### src/rtl/pipe_ctrl_pkg.sv
// Shared widths, bit positions and bubble constants for the ID/EX control bundles.
package pipe_ctrl_pkg;
    localparam int ID_W  = 10;
    localparam int EX_W  = 10;
    localparam int MEM_W = 7;
    localparam int WB_W  = 2;

    // rd1..rd4 enable the four source-register reads inside reg_rd_control
    localparam int RD1_BIT   = 7;
    localparam int RD2_BIT   = 6;
    localparam int RD3_BIT   = 5;
    localparam int RD4_BIT   = 4;
    localparam int WB_WR_BIT = 1;

    localparam logic [EX_W-1:0]  EX_BUBBLE  = '0;
    localparam logic [MEM_W-1:0] MEM_BUBBLE = '0;
    localparam logic [WB_W-1:0]  WB_BUBBLE  = '0;

    typedef enum logic {
        LU_IDLE = 1'b0,
        LU_LOCK = 1'b1
    } lu_state_e;

    function automatic logic src_match(input logic en, input logic [3:0] addr,
                                       input logic [3:0] pend);
        return en && (addr == pend);
    endfunction
endpackage

### src/rtl/id_ex_stage_reg_if.sv
// Decoder-side inputs and EX-side outputs of the ID/EX boundary; the stage uses the slave view.
interface id_ex_stage_reg_if #(
    parameter int ID_W   = pipe_ctrl_pkg::ID_W,
    parameter int EX_W   = pipe_ctrl_pkg::EX_W,
    parameter int MEM_W  = pipe_ctrl_pkg::MEM_W,
    parameter int WB_W   = pipe_ctrl_pkg::WB_W,
    parameter int DATA_W = 32
);
    logic [ID_W-1:0]   id_reg_rd_control;
    logic [EX_W-1:0]   id_exec_control;
    logic [MEM_W-1:0]  id_mem_control;
    logic [WB_W-1:0]   id_wb_control;
    logic              id_load_inst;
    logic [3:0]        id_rs1_addr;
    logic [3:0]        id_rs2_addr;
    logic [3:0]        id_rs3_addr;
    logic [3:0]        id_rs4_addr;
    logic [3:0]        id_rd_addr;
    logic [DATA_W-1:0] id_op1;
    logic [DATA_W-1:0] id_op2;
    logic [DATA_W-1:0] id_op3;
    logic [DATA_W-1:0] id_pc;
    logic              ex_flush;

    logic [EX_W-1:0]   ex_exec_control;
    logic [MEM_W-1:0]  ex_mem_control;
    logic [WB_W-1:0]   ex_wb_control;
    logic              ex_load_inst;
    logic [3:0]        ex_rd_addr;
    logic [DATA_W-1:0] ex_op1;
    logic [DATA_W-1:0] ex_op2;
    logic [DATA_W-1:0] ex_op3;
    logic [DATA_W-1:0] ex_pc;
    logic              ex_valid;
    logic              stall_if_id;

    modport master (
        output id_reg_rd_control, id_exec_control, id_mem_control, id_wb_control,
               id_load_inst, id_rs1_addr, id_rs2_addr, id_rs3_addr, id_rs4_addr,
               id_rd_addr, id_op1, id_op2, id_op3, id_pc, ex_flush,
        input  ex_exec_control, ex_mem_control, ex_wb_control, ex_load_inst,
               ex_rd_addr, ex_op1, ex_op2, ex_op3, ex_pc, ex_valid, stall_if_id
    );

    modport slave (
        input  id_reg_rd_control, id_exec_control, id_mem_control, id_wb_control,
               id_load_inst, id_rs1_addr, id_rs2_addr, id_rs3_addr, id_rs4_addr,
               id_rd_addr, id_op1, id_op2, id_op3, id_pc, ex_flush,
        output ex_exec_control, ex_mem_control, ex_wb_control, ex_load_inst,
               ex_rd_addr, ex_op1, ex_op2, ex_op3, ex_pc, ex_valid, stall_if_id
    );
endinterface

### src/rtl/id_ex_stage_reg_load_use_detect.sv
// Load-use interlock: remembers the destination of the last writing load and how many
// bubbles it still needs, and flags a hazard when an enabled source in ID reads it.
module load_use_detect
    import pipe_ctrl_pkg::*;
#(
    parameter int LU_STALL = 1
) (
    input  logic       clock,
    input  logic       reset,
    input  logic [3:0] i_rd_en,
    input  logic [3:0] i_rs1_addr,
    input  logic [3:0] i_rs2_addr,
    input  logic [3:0] i_rs3_addr,
    input  logic [3:0] i_rs4_addr,
    input  logic [3:0] i_rd_addr,
    input  logic       i_load_wr,
    input  logic       i_flush,
    output logic       o_hazard
);
    localparam logic [1:0] LU_CNT = 2'(LU_STALL);

    logic [3:0] r_pend_rd;
    logic [1:0] r_cnt;
    lu_state_e  w_state;
    logic [3:0] w_match;

    assign w_state    = (r_cnt == 2'd0) ? LU_IDLE : LU_LOCK;
    assign w_match[3] = src_match(i_rd_en[3], i_rs1_addr, r_pend_rd);
    assign w_match[2] = src_match(i_rd_en[2], i_rs2_addr, r_pend_rd);
    assign w_match[1] = src_match(i_rd_en[1], i_rs3_addr, r_pend_rd);
    assign w_match[0] = src_match(i_rd_en[0], i_rs4_addr, r_pend_rd);
    assign o_hazard   = (w_state == LU_LOCK) && (|w_match);

    // A stalled cycle still burns one bubble of the budget; a flush cancels the rest.
    always_ff @(posedge clock) begin
        if (reset) begin
            r_pend_rd <= 4'd0;
            r_cnt     <= 2'd0;
        end else if (i_flush) begin
            r_cnt <= 2'd0;
        end else if (o_hazard) begin
            r_cnt <= r_cnt - 2'd1;
        end else if (i_load_wr) begin
            r_pend_rd <= i_rd_addr;
            r_cnt     <= LU_CNT;
        end else if (w_state == LU_LOCK) begin
            r_cnt <= r_cnt - 2'd1;
        end
    end
endmodule

### src/rtl/id_ex_stage_reg.sv
// ID/EX pipeline register with load-use interlock: bubbles EX and holds IF/ID while a
// pending load result is still needed, and squashes the ID instruction on a branch flush.
module id_ex_stage_reg #(
    parameter int ID_W     = pipe_ctrl_pkg::ID_W,
    parameter int EX_W     = pipe_ctrl_pkg::EX_W,
    parameter int MEM_W    = pipe_ctrl_pkg::MEM_W,
    parameter int WB_W     = pipe_ctrl_pkg::WB_W,
    parameter int DATA_W   = 32,
    parameter int LU_STALL = 1
) (
    input  logic             clock,
    input  logic             reset,
    id_ex_stage_reg_if.slave ifc
);
    logic [EX_W-1:0]   r_exec;
    logic [MEM_W-1:0]  r_mem;
    logic [WB_W-1:0]   r_wb;
    logic              r_load;
    logic [3:0]        r_rd_addr;
    logic [DATA_W-1:0] r_op1;
    logic [DATA_W-1:0] r_op2;
    logic [DATA_W-1:0] r_op3;
    logic [DATA_W-1:0] r_pc;
    logic              r_valid;

    logic [3:0]        w_rd_en;
    logic              w_load_wr;
    logic              w_hazard;
    logic              w_bubble;
    logic              w_unused_rdc;

    assign w_rd_en = {ifc.id_reg_rd_control[pipe_ctrl_pkg::RD1_BIT],
                      ifc.id_reg_rd_control[pipe_ctrl_pkg::RD2_BIT],
                      ifc.id_reg_rd_control[pipe_ctrl_pkg::RD3_BIT],
                      ifc.id_reg_rd_control[pipe_ctrl_pkg::RD4_BIT]};
    assign w_load_wr    = ifc.id_load_inst & ifc.id_wb_control[pipe_ctrl_pkg::WB_WR_BIT];
    assign w_bubble     = ifc.ex_flush | w_hazard;
    assign w_unused_rdc = ^ifc.id_reg_rd_control;

    load_use_detect #(
        .LU_STALL (LU_STALL)
    ) u_detect (
        .clock      (clock),
        .reset      (reset),
        .i_rd_en    (w_rd_en),
        .i_rs1_addr (ifc.id_rs1_addr),
        .i_rs2_addr (ifc.id_rs2_addr),
        .i_rs3_addr (ifc.id_rs3_addr),
        .i_rs4_addr (ifc.id_rs4_addr),
        .i_rd_addr  (ifc.id_rd_addr),
        .i_load_wr  (w_load_wr),
        .i_flush    (ifc.ex_flush),
        .o_hazard   (w_hazard)
    );

    // Address and data always follow ID; only the control side is zeroed for a bubble.
    always_ff @(posedge clock) begin
        if (reset) begin
            r_exec    <= '0;
            r_mem     <= '0;
            r_wb      <= '0;
            r_load    <= 1'b0;
            r_rd_addr <= 4'd0;
            r_op1     <= '0;
            r_op2     <= '0;
            r_op3     <= '0;
            r_pc      <= '0;
            r_valid   <= 1'b0;
        end else begin
            r_rd_addr <= ifc.id_rd_addr;
            r_op1     <= ifc.id_op1;
            r_op2     <= ifc.id_op2;
            r_op3     <= ifc.id_op3;
            r_pc      <= ifc.id_pc;
            if (w_bubble) begin
                r_exec  <= EX_W'(pipe_ctrl_pkg::EX_BUBBLE);
                r_mem   <= MEM_W'(pipe_ctrl_pkg::MEM_BUBBLE);
                r_wb    <= WB_W'(pipe_ctrl_pkg::WB_BUBBLE);
                r_load  <= 1'b0;
                r_valid <= 1'b0;
            end else begin
                r_exec  <= ifc.id_exec_control;
                r_mem   <= ifc.id_mem_control;
                r_wb    <= ifc.id_wb_control;
                r_load  <= ifc.id_load_inst;
                r_valid <= 1'b1;
            end
        end
    end

    assign ifc.ex_exec_control = r_exec;
    assign ifc.ex_mem_control  = r_mem;
    assign ifc.ex_wb_control   = r_wb;
    assign ifc.ex_load_inst    = r_load;
    assign ifc.ex_rd_addr      = r_rd_addr;
    assign ifc.ex_op1          = r_op1;
    assign ifc.ex_op2          = r_op2;
    assign ifc.ex_op3          = r_op3;
    assign ifc.ex_pc           = r_pc;
    assign ifc.ex_valid        = r_valid;
    assign ifc.stall_if_id     = w_hazard & ~ifc.ex_flush;
endmodule

### src/flat_wrapper.sv
// flat-port wrapper written by rule: the top's interface ports become plain ports
module id_ex_stage_reg_flat 
#(
    parameter int ID_W     = pipe_ctrl_pkg::ID_W,
    parameter int EX_W     = pipe_ctrl_pkg::EX_W,
    parameter int MEM_W    = pipe_ctrl_pkg::MEM_W,
    parameter int WB_W     = pipe_ctrl_pkg::WB_W,
    parameter int DATA_W   = 32,
    parameter int LU_STALL = 1
)
  (clock, reset, ifc_id_reg_rd_control, ifc_id_exec_control, ifc_id_mem_control, ifc_id_wb_control, ifc_id_load_inst, ifc_id_rs1_addr, ifc_id_rs2_addr, ifc_id_rs3_addr, ifc_id_rs4_addr, ifc_id_rd_addr, ifc_id_op1, ifc_id_op2, ifc_id_op3, ifc_id_pc, ifc_ex_flush, ifc_ex_exec_control, ifc_ex_mem_control, ifc_ex_wb_control, ifc_ex_load_inst, ifc_ex_rd_addr, ifc_ex_op1, ifc_ex_op2, ifc_ex_op3, ifc_ex_pc, ifc_ex_valid, ifc_stall_if_id);
  id_ex_stage_reg_if #(.ID_W(ID_W), .EX_W(EX_W), .MEM_W(MEM_W), .WB_W(WB_W), .DATA_W(DATA_W)) ifc_i ();
  input  logic clock;
  input  logic reset;
  input wire logic [$bits(ifc_i.id_reg_rd_control)-1:0] ifc_id_reg_rd_control;
  input wire logic [$bits(ifc_i.id_exec_control)-1:0] ifc_id_exec_control;
  input wire logic [$bits(ifc_i.id_mem_control)-1:0] ifc_id_mem_control;
  input wire logic [$bits(ifc_i.id_wb_control)-1:0] ifc_id_wb_control;
  input wire logic [$bits(ifc_i.id_load_inst)-1:0] ifc_id_load_inst;
  input wire logic [$bits(ifc_i.id_rs1_addr)-1:0] ifc_id_rs1_addr;
  input wire logic [$bits(ifc_i.id_rs2_addr)-1:0] ifc_id_rs2_addr;
  input wire logic [$bits(ifc_i.id_rs3_addr)-1:0] ifc_id_rs3_addr;
  input wire logic [$bits(ifc_i.id_rs4_addr)-1:0] ifc_id_rs4_addr;
  input wire logic [$bits(ifc_i.id_rd_addr)-1:0] ifc_id_rd_addr;
  input wire logic [$bits(ifc_i.id_op1)-1:0] ifc_id_op1;
  input wire logic [$bits(ifc_i.id_op2)-1:0] ifc_id_op2;
  input wire logic [$bits(ifc_i.id_op3)-1:0] ifc_id_op3;
  input wire logic [$bits(ifc_i.id_pc)-1:0] ifc_id_pc;
  input wire logic [$bits(ifc_i.ex_flush)-1:0] ifc_ex_flush;
  output wire logic [$bits(ifc_i.ex_exec_control)-1:0] ifc_ex_exec_control;
  output wire logic [$bits(ifc_i.ex_mem_control)-1:0] ifc_ex_mem_control;
  output wire logic [$bits(ifc_i.ex_wb_control)-1:0] ifc_ex_wb_control;
  output wire logic [$bits(ifc_i.ex_load_inst)-1:0] ifc_ex_load_inst;
  output wire logic [$bits(ifc_i.ex_rd_addr)-1:0] ifc_ex_rd_addr;
  output wire logic [$bits(ifc_i.ex_op1)-1:0] ifc_ex_op1;
  output wire logic [$bits(ifc_i.ex_op2)-1:0] ifc_ex_op2;
  output wire logic [$bits(ifc_i.ex_op3)-1:0] ifc_ex_op3;
  output wire logic [$bits(ifc_i.ex_pc)-1:0] ifc_ex_pc;
  output wire logic [$bits(ifc_i.ex_valid)-1:0] ifc_ex_valid;
  output wire logic [$bits(ifc_i.stall_if_id)-1:0] ifc_stall_if_id;
  assign ifc_i.id_reg_rd_control = ifc_id_reg_rd_control;
  assign ifc_i.id_exec_control = ifc_id_exec_control;
  assign ifc_i.id_mem_control = ifc_id_mem_control;
  assign ifc_i.id_wb_control = ifc_id_wb_control;
  assign ifc_i.id_load_inst = ifc_id_load_inst;
  assign ifc_i.id_rs1_addr = ifc_id_rs1_addr;
  assign ifc_i.id_rs2_addr = ifc_id_rs2_addr;
  assign ifc_i.id_rs3_addr = ifc_id_rs3_addr;
  assign ifc_i.id_rs4_addr = ifc_id_rs4_addr;
  assign ifc_i.id_rd_addr = ifc_id_rd_addr;
  assign ifc_i.id_op1 = ifc_id_op1;
  assign ifc_i.id_op2 = ifc_id_op2;
  assign ifc_i.id_op3 = ifc_id_op3;
  assign ifc_i.id_pc = ifc_id_pc;
  assign ifc_i.ex_flush = ifc_ex_flush;
  assign ifc_ex_exec_control = ifc_i.ex_exec_control;
  assign ifc_ex_mem_control = ifc_i.ex_mem_control;
  assign ifc_ex_wb_control = ifc_i.ex_wb_control;
  assign ifc_ex_load_inst = ifc_i.ex_load_inst;
  assign ifc_ex_rd_addr = ifc_i.ex_rd_addr;
  assign ifc_ex_op1 = ifc_i.ex_op1;
  assign ifc_ex_op2 = ifc_i.ex_op2;
  assign ifc_ex_op3 = ifc_i.ex_op3;
  assign ifc_ex_pc = ifc_i.ex_pc;
  assign ifc_ex_valid = ifc_i.ex_valid;
  assign ifc_stall_if_id = ifc_i.stall_if_id;
  id_ex_stage_reg #(.ID_W(ID_W), .EX_W(EX_W), .MEM_W(MEM_W), .WB_W(WB_W), .DATA_W(DATA_W), .LU_STALL(LU_STALL)) u_core (.clock(clock), .reset(reset), .ifc(ifc_i));
endmodule
### config.mk
export PLATFORM = asap7
export DESIGN_NAME = id_ex_stage_reg_flat
export DESIGN_NICKNAME = d
export VERILOG_FILES = /design/src/rtl/pipe_ctrl_pkg.sv /design/src/rtl/id_ex_stage_reg_if.sv /design/src/rtl/id_ex_stage_reg_load_use_detect.sv /design/src/rtl/id_ex_stage_reg.sv /design/src/flat_wrapper.sv
export SDC_FILE = /design/constraint.sdc
export NUM_CORES = 1
export LEC_CHECK = 0
export BUFFER_PORTS_ARGS = -buffer_cell BUFx2_ASAP7_75t_R
export CORE_MARGIN = 1
export CORE_UTILIZATION = 41
export CORNER = TC
export DETAILED_ROUTE_END_ITERATION = 7
export PLACE_DENSITY = 0.77
export SETUP_SLACK_MARGIN = 30.0
export SLEW_MARGIN = 0
export SYNTH_ARGS = -nofsm -noshare
export SYNTH_HDL_FRONTEND = slang
export SYNTH_SLANG_ARGS = --single-unit
### constraint.sdc
# times in ps, capacitances in fF
create_clock -name clock -period 280 [get_ports clock]
set_input_delay 14 -clock clock [delete_from_list [all_inputs] [get_ports clock]]
set_output_delay 14 -clock clock [all_outputs]
set_load 0.5 [all_outputs]
# --- Yosys cells after proc, flatten, opt, wreduce, memory -nomap -nowiden ---
# Index checks and enable logic that the tools add are counted.
totals:
  reg_bits: 159
  out_inout_bits: 154
  input_bits: 181
classes:
  n_bitwise: 5
  reduce_logical: 10
  n_eq_ne: 5
  n_mux: 5
  addsub: 1
op_table:
  columns: ["operator", "n"]
  rows:
  - ["== test 4 bit", 4]
  - ["2-to-1 mux 2 bit", 3]
  - ["logical AND 1 bit", 5]
  - ["OR reduction 2 bit", 2]
  - ["OR reduction 4 bit", 1]
  - ["inequality test 3 x 2 -> 1 bit (second input constant)", 1]
  - ["AND reduction 3 bit", 1]
  - ["AND 1 bit", 2]
  - ["logical NOT 2 bit", 1]
  - ["2-to-1 mux 1 bit", 2]
  - ["inverter 1 bit", 2]
  - ["subtractor 2 x 1 -> 2 bit (second input constant)", 1]
  - ["OR 1 bit", 1]

# --- Logic depth before layout (Yosys ltp) ---
# Gate-level depths: netlist of the first run.
logic_depth:
  depth_word: 6
  depth_mapped: 6

# --- By module ---
# Synthesis of the first run repeated with hierarchy kept, for this count alone.
unflattened:
  hier_cells: 556
  area_unflattened_um2: 77.070
by_module_without_submodules:
  columns: ["module", "cells_each", "instances", "area_each_um2"]
  rows:
  - ["id_ex_stage_reg", 479, 1, 67.855]
  - ["load_use_detect", 77, 1, 9.215]

# --- Worst setup path after synthesis of the first run ---
# OpenSTA, ideal clock, no wires.
synth_path:
  kind: "register to register"
  startpoint: "reg u_core.u_detect.r_pend_rd[2]"
  endpoint: "reg u_core.r_exec[0], in the netlist u_core.ifc.ex_exec_control[0]"
  path_stages_with_launch: 7
  slack_ps: 9.3
  n_path_buf: 1
  arrival_time_ps: 253.9
  cell_sequence: "DFFHQNx1 -> XOR2x2 -> AND5x1 -> OR4x2 -> AOI211x1 -> BUFx3 -> AND2x2"
synth_between:
  elab_chain_cells: 6
synth_rtl:
  columns: ["item", "line_no", "source"]
  rows:
  - ["start, declared", "id_ex_stage_reg_load_use_detect.sv:22", "logic [3:0] r_pend_rd;"]
  - ["start signal, assigned", "id_ex_stage_reg_load_use_detect.sv:44", "r_pend_rd <= i_rd_addr;"]
  - ["== test 4 bit", "pipe_ctrl_pkg.sv:26", "return en && (addr == pend);"]
  - ["logical AND 1 bit", "pipe_ctrl_pkg.sv:26", null]
  - ["OR reduction 4 bit *", "id_ex_stage_reg_load_use_detect.sv:32", "assign o_hazard = (w_state == LU_LOCK) && (|w_match);"]
  - ["logical AND 1 bit *", "id_ex_stage_reg_load_use_detect.sv:32", null]
  - ["OR 1 bit *", "id_ex_stage_reg.sv:37", "assign w_bubble = ifc.ex_flush | w_hazard;"]
  - ["OR reduction 2 bit (no line) *", null, null]
  - ["end signal, assigned", "id_ex_stage_reg.sv:76", "r_exec <= EX_W'(pipe_ctrl_pkg::EX_BUBBLE);"]
  - ["end signal, assigned", "id_ex_stage_reg.sv:82", "r_exec <= ifc.id_exec_control;"]
  - ["end, declared", "id_ex_stage_reg.sv:15", "logic [EX_W-1:0] r_exec;"]
# Mark *: on every way between the ends. The rest lies on a longest branch, timed or not.
# A chain may end at the register's enable or synchronous reset.

# --- Worst setup path after layout of the first run ---
layout_path:
  startpoint: "reg u_core.u_detect.r_pend_rd[3]"
  endpoint: "out ifc_stall_if_id"
layout_between:
  elab_chain_cells: 5
layout_rtl:
  columns: ["item", "line_no", "source"]
  rows:
  - ["== test 4 bit", "pipe_ctrl_pkg.sv:26", null]
  - ["logical AND 1 bit", "pipe_ctrl_pkg.sv:26", null]
  - ["OR reduction 4 bit *", "id_ex_stage_reg_load_use_detect.sv:32", null]
  - ["logical AND 1 bit *", "id_ex_stage_reg_load_use_detect.sv:32", null]
  - ["AND 1 bit *", "id_ex_stage_reg.sv:101", "assign ifc.stall_if_id = w_hazard & ~ifc.ex_flush;"]
  - ["end, declared", "flat_wrapper.sv:40", "output wire logic [$bits(ifc_i.stall_if_id)-1:0] ifc_stall_if_id;"]
# Marked as above.

==> results of run 1 <==
[critical path: stages (launching register included)]
cell	delay [ps]
DFFHQNx2	75
XOR2x2	40
AND5x1	40
OR4x2	23
BUFx6f	16
AND3x1	26
BUFx3	19
[cells in the mapped netlist]
| cell type | count | area [um2] |
|---|---|---|
| DFFHQNx1 | 159 | 46.4 |
| AND2x2 | 155 | 13.6 |
| INVx1 | 155 | 6.78 |
| XOR2x2 | 16 | 2.57 |
| BUFx2 | 14 | 1.02 |
| AND3x1 | 10 | 0.875 |
| NOR2x1 | 10 | 0.875 |
| NAND2x1 | 7 | 0.612 |
| AND5x1 | 4 | 0.467 |
| AO21x1 | 4 | 0.350 |
| OR3x1 | 4 | 0.350 |
| BUFx6f | 3 | 0.437 |
| AOI211x1 | 1 | 0.175 |
| BUFx3 | 1 | 0.0875 |
| OA211x2 | 1 | 0.117 |
| OA21x2 | 1 | 0.102 |
| OR4x1 | 1 | 0.102 |
| OR4x2 | 1 | 0.117 |
[layout make-up]
class | instances | area [um2] | share of cell area, %
Clock buffer | 23 | 4.75 | 3.37
Timing Repair Buffer | 782 | 57.5 | 40.8
Clock inverter | 9 | 1.41 | 1.00
Inverter | 155 | 6.81 | 4.83
Multi-Input combinational cell | 215 | 21.3 | 15.1
Tap cell | 98 | 2.86 | 2.03
Sequential cell | 159 | 46.4 | 32.9
[per-stage QoR]
step,cell area [um2],hold WS [ps],util [%],std cells
3_5_place_dp,101,36.2,56.9,958
4_1_cts,123,-53.3,69.0,1197
2_1_floorplan,75.5,18.7,-,547
6_report,141,-18.6,79.3,1441
5_1_grt,141,-23.4,79.3,1441
3_3_place_gp,101,36.0,56.9,958
[state kept, by name, indices dropped and copies added, names as in the netlist, 2 cells and up]
register	flops
u_core.ifc.ex_op2	32
u_core.u_detect.r_cnt	2
u_core.ifc.ex_op1	32
u_core.ifc.ex_wb_control	2
u_core.ifc.ex_pc	32
u_core.ifc.ex_op3	32
u_core.u_detect.r_pend_rd	4
u_core.ifc.ex_exec_control	10
u_core.ifc.ex_rd_addr	4
u_core.ifc.ex_mem_control	7
[power by group through the flow]
| stage | Combinational [W] | Clock (W) | Sequential (W) |
|---|---|---|---|
| after floorplan | 0.0000822 | 0 | 0.000728 |
| after global routing | 0.000300 | 0.000687 | 0.000711 |
| final | 0.000290 | 0.000667 | 0.000710 |
| after CTS | 0.000218 | 0.000658 | 0.000710 |
| after global placement | 0.000165 | 0 | 0.000729 |
| after detailed placement | 0.000166 | 0 | 0.000730 |
[what timing repair did]
action / CTS / global route
setup buffers: 4 / 2
pin swaps: 12 / 6
setup endpoints to repair: 28 / 28
hold buffers: 201 / 241
endpoints found under the hold margin: 159 / 159
resized for setup: 11 / 8
gates cloned: 2 / 1
[logic make-up after synthesis]
logic type / count (synthesis) / share of synthesized area (%)
buffers and inverters: 173 / 11.1
and+or+nand+nor: 192 / 22.6
DFF: 159 / 61.9
AOI/OAI and AO/OA: 7 / 0.992
xor gates and xnor gates: 16 / 3.42
[metal layers]
| metal | vias to the layer above | routed length [um] |
|---|---|---|
| M1 | 3084 | - |
| M2 | 3930 | 833 |
| M3 | 673 | 1470 |
| M4 | 189 | 351 |
| M5 | 2 | 184 |
| M6 | 0 | 0 |
| M7 | - | 0 |
[path summary, 6_finish.rpt]
| path | start | end | slack (ps) | cells past startpoint |
|---|---|---|---|---|
| worst max register to register | u_core.u_detect.r_pend_rd[0] | u_core.ifc.ex_load_inst | -47 | 8 |
| worst max-delay path | u_core.u_detect.r_pend_rd[3] | ifc_stall_if_id | -59 | 6 |
| worst min register to register | u_core.u_detect.r_cnt[1] | u_core.u_detect.r_cnt[1] | 86 | 3 |
| worst min-delay path | ifc_id_exec_control[0] | u_core.ifc.ex_exec_control[0] | -19 | 4 |
==> flow_metrics.tcl, run 1 <==
set metrics [dict create \
    drcViolationCount 0 \
    core_area_um2 178 \
    clock_sinks 159 \
    syn_inst 547 \
    path_max_fanout 5 \
    critical_path_class "register to output port" \
    clk_pin_slew_ps 18 \
    drt_pass1_iterations 2 \
    p_int_w 0.00126 \
    comb_power_share_pct 17.4 \
    powerDensity_nw_per_um2 11800 \
    violations "negative hold slack, negative setup slack" \
    final_cell_mix "BUFx2 (770), DFFHQNx1 (155), INVx1 (154)" \
    initial_utilization_pct 42.1 \
    overflow 0 \
    fill_cells 632 \
    grt_max_degree 115 \
    crit_path_end_kind "output port" \
    globalRoutem2Util_pct 17.9 \
    area_delta_synth_final_pct 88.1 \
    top_usage_layer "M3" \
    syn-num-nets 728 \
    synth-seq-area-share_pct 61.9 \
    synth_cell_types 18 \
    htree_num_levels 4 \
    globalRoutem4Util_pct 7.21 \
    drv_cap 0 \
    grt_setup_unrepaired "true" \
    place.gp.congestion 0.541 \
    fin_ws_ps -58.8 \
    fp.dieArea_um2 241 \
    die_w_um 15.5 \
    p_sw_share_pct 24.4 \
    ys_seq_elements 159 \
    period_share_pct 121 \
    critical_path_required_ps 266 \
    drt_iter0_markers 86 \
    groute.usage.overall_pct 10.9 \
    drv_slew 0 \
    setup_viol 27 \
    setup-tns-final_ps -1023 \
    avgSynthCellArea_um2 0.137 \
    p_leak_nw 132 \
    grt_pass1_wl_um 3250 \
    clockRootBuffer "BUFx4" \
    syn-cell-area_um2 75.0 \
    period_needed_ps 339 \
    cts.path.max_buffers 2 \
    fin_nets 1511 \
    worstHoldPathType "primary input to register" \
    rows 49 \
    status "complete, but fails checks" \
    fin_skew_ps 6.11 \
    power_w 0.00167 \
    grt_pass1_vias 6460 \
    relSlewSlack_pct 33.0 \
    wirelength_um 2840 \
    cts_buffers 17 \
    antenna_cells 0 \
    netSwitchingPower_w 0.000407 \
    hold_viol 39 \
    drt-wirelength-per-cell_um 1.97 \
    ir_drop_mv 5.84 \
    ys_warn_count 1 \
    whs_ps -18.6 \
    fmax_ghz 2.95 \
    cts_tree "done" \
    post-place-ws_ps 5.48 \
    grt_use_m3_pct 22.3 \
    worst_slew_pin_slew_ps 214 \
    vias 7878 \
    mostFrequentLayoutCell "BUFx2" \
    die_h_um 15.5 \
    via_per_inst 5.47 \
    layout-drive-gt1-share_pct 74.0 \
    pwr-share-seq_pct 42.6 \
    portBuffers 328 \
    critPathLaunchType "register" \
    crit_arrival_ps 325 \
    hpwl_um 1420 \
    ios 335 \
    clk_latency_ps 84 \
    p_clk_share_pct 40.0 \
    drt.antenna.violating_nets 0 \
]
Power figures use the tool's default switching activity.
==> run 2, diff against run 1 <==
ABC_AREA = 1   (was unset)
CORE_UTILIZATION = 42   (was 41)
PLACE_DENSITY = 0.78   (was 0.77)
clock period = 290 ps   (was 280 ps; I/O delays follow)
==> run 2 against run 1 <==
  * The run still ends with negative hold slack, negative setup slack unresolved
  * Worst hold slack better by 0.18 ps
  * Sequential share of layout area down 1.7 points
  * Non-clock buffer count up 29
  * Count of clock-buffer cells in the layout down 5
  * Synthesized cell count up 6.2%
  * Sequential power down 3.9%
  * Via count up 7.5%
  * Clock power down 6.7%
  * Final cell count up 4.2%
  * Flip-flop and latch count unchanged
  * Area after synthesis up 6.1%
  * Critical path type unchanged
  * Largest cell class unchanged
  * Largest power group unchanged
==> flow_metrics.tcl, run 2 <==
set metrics [dict create \
    mostFrequentLayoutCell "BUFx2" \
    final_cell_mix "BUFx2 (785), INVx1 (169), DFFHQNx1 (158)" \
    hold_viol 26 \
    path_max_fanout 7 \
    fin_nets 1569 \
    critical_path_required_ps 276 \
    grt_pass1_wl_um 3500 \
    synth_flop_cell "DFFHQNx1" \
    yosysTopAreaCellShare_pct 58.3 \
    post-place-ws_ps 28.5 \
    grt_setup_unrepaired "true" \
    rows 50 \
    fmax_ghz 3.06 \
    layout-drive-gt1-share_pct 72.5 \
    r2r_setup_slack_ps -18 \
    groute.usage.overall_pct 11.4 \
    crit_arrival_ps 312 \
    ys_warn_count 1 \
    period_needed_ps 327 \
    ys_seq_elements 159 \
    clock_sinks 159 \
    portBuffers 328 \
    p_leak_nw 137 \
    clk_pin_slew_ps 18 \
    relSlewSlack_pct 76.5 \
    ios 335 \
    drt_iter0_markers 115 \
    final_cell_area_um2 148 \
    antenna_cells 0 \
    setup_viol 7 \
    overflow 0 \
    synth_area_leader_cell "DFFHQNx1" \
    drt-wirelength-per-cell_um 2.18 \
    synthTopCellsByCount "INVx1 (170), DFFHQNx1 (159), AND2x2 (134)" \
    critPathLaunchType "register" \
    cts.path.max_buffers 2 \
    cts_buffers 17 \
    drv_slew 0 \
    powerDensity_nw_per_um2 10800 \
    clockRootBuffer "BUFx4" \
    placed_area_um2 105 \
    place.gp.congestion 0.541 \
    period_share_pct 113 \
    fill_cells 649 \
    grt_max_degree 43 \
    status "complete, but fails checks" \
    violations "negative hold slack, negative setup slack" \
    crit_top_cell "BUFx6f" \
    crit_buf_inv 3 \
    worst_slew_pin_slew_ps 75.3 \
    core_area_um2 185 \
    drt_pass1_iterations 4 \
    synth-seq-area-share_pct 58.3 \
    dpl.cell_count 995 \
    ys_async_sr_fraction_pct 0 \
    vias 8468 \
    crit_path_max_incr_delay_ps 56 \
    fin_skew_ps 5.68 \
    area_delta_synth_final_pct 86.6 \
    final_cells 1501 \
    syn-cell-area_um2 79.5 \
    htree_num_levels 4 \
    whs_ps -18.4 \
    syn_inst 581 \
    cp_slowest_cell "DFFHQNx1" \
    synthTopCellsByArea "DFFHQNx1 (58%), AND2x2 (15%), INVx1 (9.4%)" \
    fp.dieArea_um2 248 \
    drt.antenna.violating_nets 0 \
    initial_utilization_pct 42.9 \
    grt_pass1_vias 6888 \
    ir_drop_mv 4.83 \
    via_per_inst 5.64 \
    drv_cap 0 \
    path_cells "BUFx6f > XNOR2x1 > NOR2x1 > NAND3x1 > NAND2x1 > OAI21x1 > BUFx6f > NOR2x2 > BUFx3" \
    synth_cell_types 20 \
    setup-tns-final_ps -115 \
    drcViolationCount 0 \
    fin_ws_ps -36.6 \
    worstHoldPathType "primary input to register" \
    cts_tree "done" \
    fin_util_pct 80.1 \
    wirelength_um 3270 \
    clk_latency_ps 85 \
    critical_path_class "register to output port" \
    syn-num-nets 762 \
    die_h_um 15.8 \
    hpwl_um 1500 \
    synth.most_common_cell "INVx1" \
    die_w_um 15.8 \
    avgSynthCellArea_um2 0.137 \
    cp_top_family "buffers and inverters" \
    crit_path_end_kind "output port" \
]
-- run 2: cell types whose count changed after synthesis, sizes merged, moves of 5 or more --
cell | before | now
INV | 155 | 171
AOI21 | 0 | 6
XNOR2 | 0 | 13
XOR2 | 16 | 10
NAND3 | 0 | 10
BUF | 18 | 23
OAI21 | 0 | 6
AND2 | 155 | 134
AND3 | 10 | 22
-- run 2: path summary, 6_finish.rpt --
| kind | startpoint | to | depth (start not counted) |
|---|---|---|---|
| max | u_core.u_detect.r_pend_rd[3] | ifc_stall_if_id | 9 |
| min | ifc_id_exec_control[3] | u_core.ifc.ex_exec_control[3] | 4 |
| max reg2reg | u_core.u_detect.r_pend_rd[1] | u_core.ifc.ex_valid | 12 |
| min reg2reg | u_core.u_detect.r_cnt[1] | u_core.u_detect.r_cnt[1] | 1 |
-- run 2: layout make-up --
type	count	area, um2	share of cell area [%]
Timing Repair Buffer	811	60.4	40.7
Sequential cell	159	46.4	31.3
Multi-Input combinational cell	228	23.9	16.1
Inverter	171	7.52	5.07
Clock inverter	14	3.67	2.48
Clock buffer	18	3.57	2.41
Tap cell	100	2.92	1.97
-- run 2: power by group --
part	switching, W	total [W]	internal, W
Sequential	0.0000130	0.000682	0.000669
Clock	0.000325	0.000622	0.000298
Combinational	0.000107	0.000292	0.000184
Total	0.000445	0.00160	0.00115
-- run 2: logic make-up (layout without fill, tap and decap cells) --
logic type	after synthesis	after routing	share of synthesized area (%)
AOI/OAI and AO/OA	12	12	1.76
xor gates and xnor gates	23	23	4.80
DFF	159	159	58.3
and+or+nand+nor	193	193	23.0
buffers and inverters	194	1014	12.1
-- run 2: tightest hold or removal path, cell delays in order --
cell	delay, ps
BUFx2	15
BUFx2	17
BUFx2	17
AND3x2	16
-- run 2: layer usage --
layer  wire [um]  vias to the layer above  part of all wire (%)  track usage (%)
M1             -                     3209                     -                -
M2           919                     4222                    28             21.4
M3          1630                      821                    50             22.9
M4           484                      208                    15             6.21
M5           223                        6                   6.8             5.63
M6             4                        2                  0.12                0
M7             3                        -                 0.092                0
-- run 2: repair_timing --
item | in CTS | in global routing
gates resized for setup | 11 | 16
endpoints found under the setup margin | 9 | 25
cloned | 1 | 2
hold buffers | 207 | 251
endpoints found under the hold margin | 158 | 154
setup buffers | 4 | 9
pin swaps | 9 | 25
-- run 2: through the flow --
| stage | hold slack (ps) | total power, W |
|---|---|---|
| 6_report | -18.4 | 0.00160 |
| 2_1_floorplan | 17.1 | 0.000783 |
| 3_5_place_dp | 35.0 | 0.000867 |
| 5_1_grt | -22.9 | 0.00163 |
| 4_1_cts | -54.3 | 0.00151 |
| 3_3_place_gp | 35.4 | 0.000865 |
==> run 3, diff against run 2 <==
ABC_AREA = unset   (was 1)
CORE_UTILIZATION = 41   (was 42)
PLACE_DENSITY = 0.8   (was 0.78)
SKIP_LAST_GASP = 1   (was unset)
==> run 3 against run 2 <==
  * The flow still finishes with violations (negative hold slack, negative setup slack)
  * Flip-flop and latch count unchanged
  * Routed wire length down 13%
  * Non-clock buffer count down 27
  * Maximum frequency down 2.6%
  * Core utilization down 0.25 points
  * Sequential share of layout area up 1.4 points
  * Count of clock-buffer cells in the layout up 6
  * Critical path type unchanged
  * Highest routed layer is now M5
==> flow_metrics.tcl, run 3 (same netlist as run 1, synthesis figures left out) <==
set metrics [dict create \
    status "complete, but fails checks" \
    violations "negative hold slack, negative setup slack" \
    seq_area_um2 46.4 \
    fin_ws_ps -45.4 \
    r2r_cells 7 \
    powerDensity_nw_per_um2 11900 \
    hold_viol 31 \
    m3_length_um 1450 \
    grt_pass1_wl_um 3230 \
    cts_tree "done" \
    vias 7802 \
    grt_pass1_vias 6609 \
    fp.dieArea_um2 241 \
    path_max_fanout 5 \
    initial_utilization_pct 42.1 \
    worstHoldPathType "primary input to register" \
    hpwl_um 1410 \
    min_path_cells 4 \
    r2r_setup_slack_ps -16 \
    antenna_cells 0 \
    area_delta_synth_final_pct 89.6 \
    r2r_start "u_core.u_detect.r_pend_rd[3]" \
    post-place-ws_ps 7.80 \
    cts.path.max_buffers 2 \
    drt.antenna.violating_nets 0 \
    clk_latency_ps 84 \
    clockRootBuffer "BUFx4" \
    whs_ps -18.0 \
    drt_pass1_iterations 4 \
    m2_length_um 819 \
    portBuffers 328 \
    wirelength_um 2850 \
    worst_slew_pin_slew_ps 89.4 \
    fin_skew_ps 4.97 \
    hp-start "ifc_id_exec_control[9]" \
    fin_util_pct 79.9 \
    critical_path_required_ps 276 \
    hold_path_end "u_core.ifc.ex_exec_control[9]" \
    rows 49 \
    groute.usage.overall_pct 10.7 \
    dr_wl_m4_um 357 \
    crit_arrival_ps 321 \
    die_w_um 15.5 \
    r2r-end "u_core.ifc.ex_mem_control[1]" \
    multi_input_area_um2 21.3 \
    via_per_inst 5.41 \
    relSlewSlack_pct 72.1 \
    drcViolationCount 0 \
    critPathLaunchType "register" \
    grt_max_degree 62 \
    critical_path_class "register to output port" \
    place.gp.congestion 0.551 \
    clk_pin_slew_ps 17 \
    clock_sinks 159 \
    overflow 0 \
    period_share_pct 116 \
    mostFrequentLayoutCell "BUFx2" \
    setup_viol 26 \
    ios 335 \
    drv_slew 0 \
    ir_drop_mv 5.66 \
    htree_num_levels 4 \
    drt-wirelength-per-cell_um 1.98 \
    drt_iter0_markers 127 \
    p_leak_nw 134 \
    route.top_layer_used "M5" \
    core_area_um2 178 \
    grt_setup_unrepaired "true" \
    fmax_ghz 2.98 \
    crit_path_end_kind "output port" \
    drv_cap 0 \
    final_cell_mix "BUFx2 (769), DFFHQNx1 (155), INVx1 (154)" \
    die_h_um 15.5 \
    cts_buffers 17 \
    fill_cells 581 \
    period_needed_ps 335 \
    fin_nets 1513 \
    layout-drive-gt1-share_pct 74.0 \
]
==> run 3: cell types whose count changed in the layout (fill, tap and decap cells not counted), moves of 9 or more <==
cell	delta
AND2x4	+17
AND3x2	-16
BUFx2	-16
INVx1	-15
BUFx6f	-9
NAND3x1	-9
XNOR2x1	-9
==> run 3: per-layer routing <==
metal	GRT usage, %	vias up
M6	0	0
M1	-	3087
M2	18.2	3857
M5	6.73	0
M7	0	-
M3	21.2	664
M4	6.98	194
==> run 3: critical path, stage by stage (launching register included) <==
cell,delay [ps]
DFFHQNx2,75
XOR2x2,42
AND5x1,39
OR4x2,22
BUFx6f,17
AND3x1,24
BUFx3,17
==> run 3: metrics by stage <==
stage | setup TNS (ps) | power (W) | hold slack [ps] | instances | instance area, um2
floorplan | 0 | 0.000782 | 19.2 | 547 | 75.5
global placement | 0 | 0.000862 | 36.7 | 960 | 101
detailed placement | 0 | 0.000865 | 36.8 | 960 | 101
CTS | -208 | 0.00162 | -52.6 | 1197 | 124
global route | -482 | 0.00173 | -23.2 | 1442 | 142
finish | -339 | 0.00170 | -18.0 | 1442 | 142
==> run 3: report_power, final <==
part / total [W] / internal, W / switching (W)
sequential: 0.000686 / 0.000672 / 0.0000136
clock: 0.000731 / 0.000450 / 0.000281
combinational: 0.000281 / 0.000185 / 0.0000957
total: 0.00170 / 0.00131 / 0.000390
==> run 3: area by class of cell <==
cell class              count  share of cell area (%)
repair buffers            784                    40.5
clock inverters             7                   0.862
clock buffers              24                    4.13
inverters                 155                    4.79
well taps                  98                    2.01
multi-input cells         215                    15.0
flip-flops and latches    159                    32.7
==> run 3: timing repair <==
item                                    4_1_cts  5_1_grt
endpoints found under the setup margin       28       28
gates cloned                                  1        1
setup buffers                                 5        2
hold buffers                                200      242
endpoints found under the hold margin       159      159
resized for setup                            17        4
pin swaps                                    19       13
==> run 3: how the worst max path moves through the flow <==
stage	start	end	cells past startpoint
6_report	u_core.u_detect.r_pend_rd[1]	ifc_stall_if_id	6
5_1_grt	u_core.u_detect.r_pend_rd[3]	ifc_stall_if_id	6
4_1_cts	u_core.u_detect.r_pend_rd[0]	ifc_stall_if_id	6
3_5_place_dp	u_core.u_detect.r_pend_rd[1]	u_core.ifc.ex_exec_control[9]	6
3_3_place_gp	u_core.u_detect.r_pend_rd[1]	u_core.ifc.ex_exec_control[9]	6
2_1_floorplan	u_core.u_detect.r_pend_rd[1]	u_core.ifc.ex_exec_control[0]	6
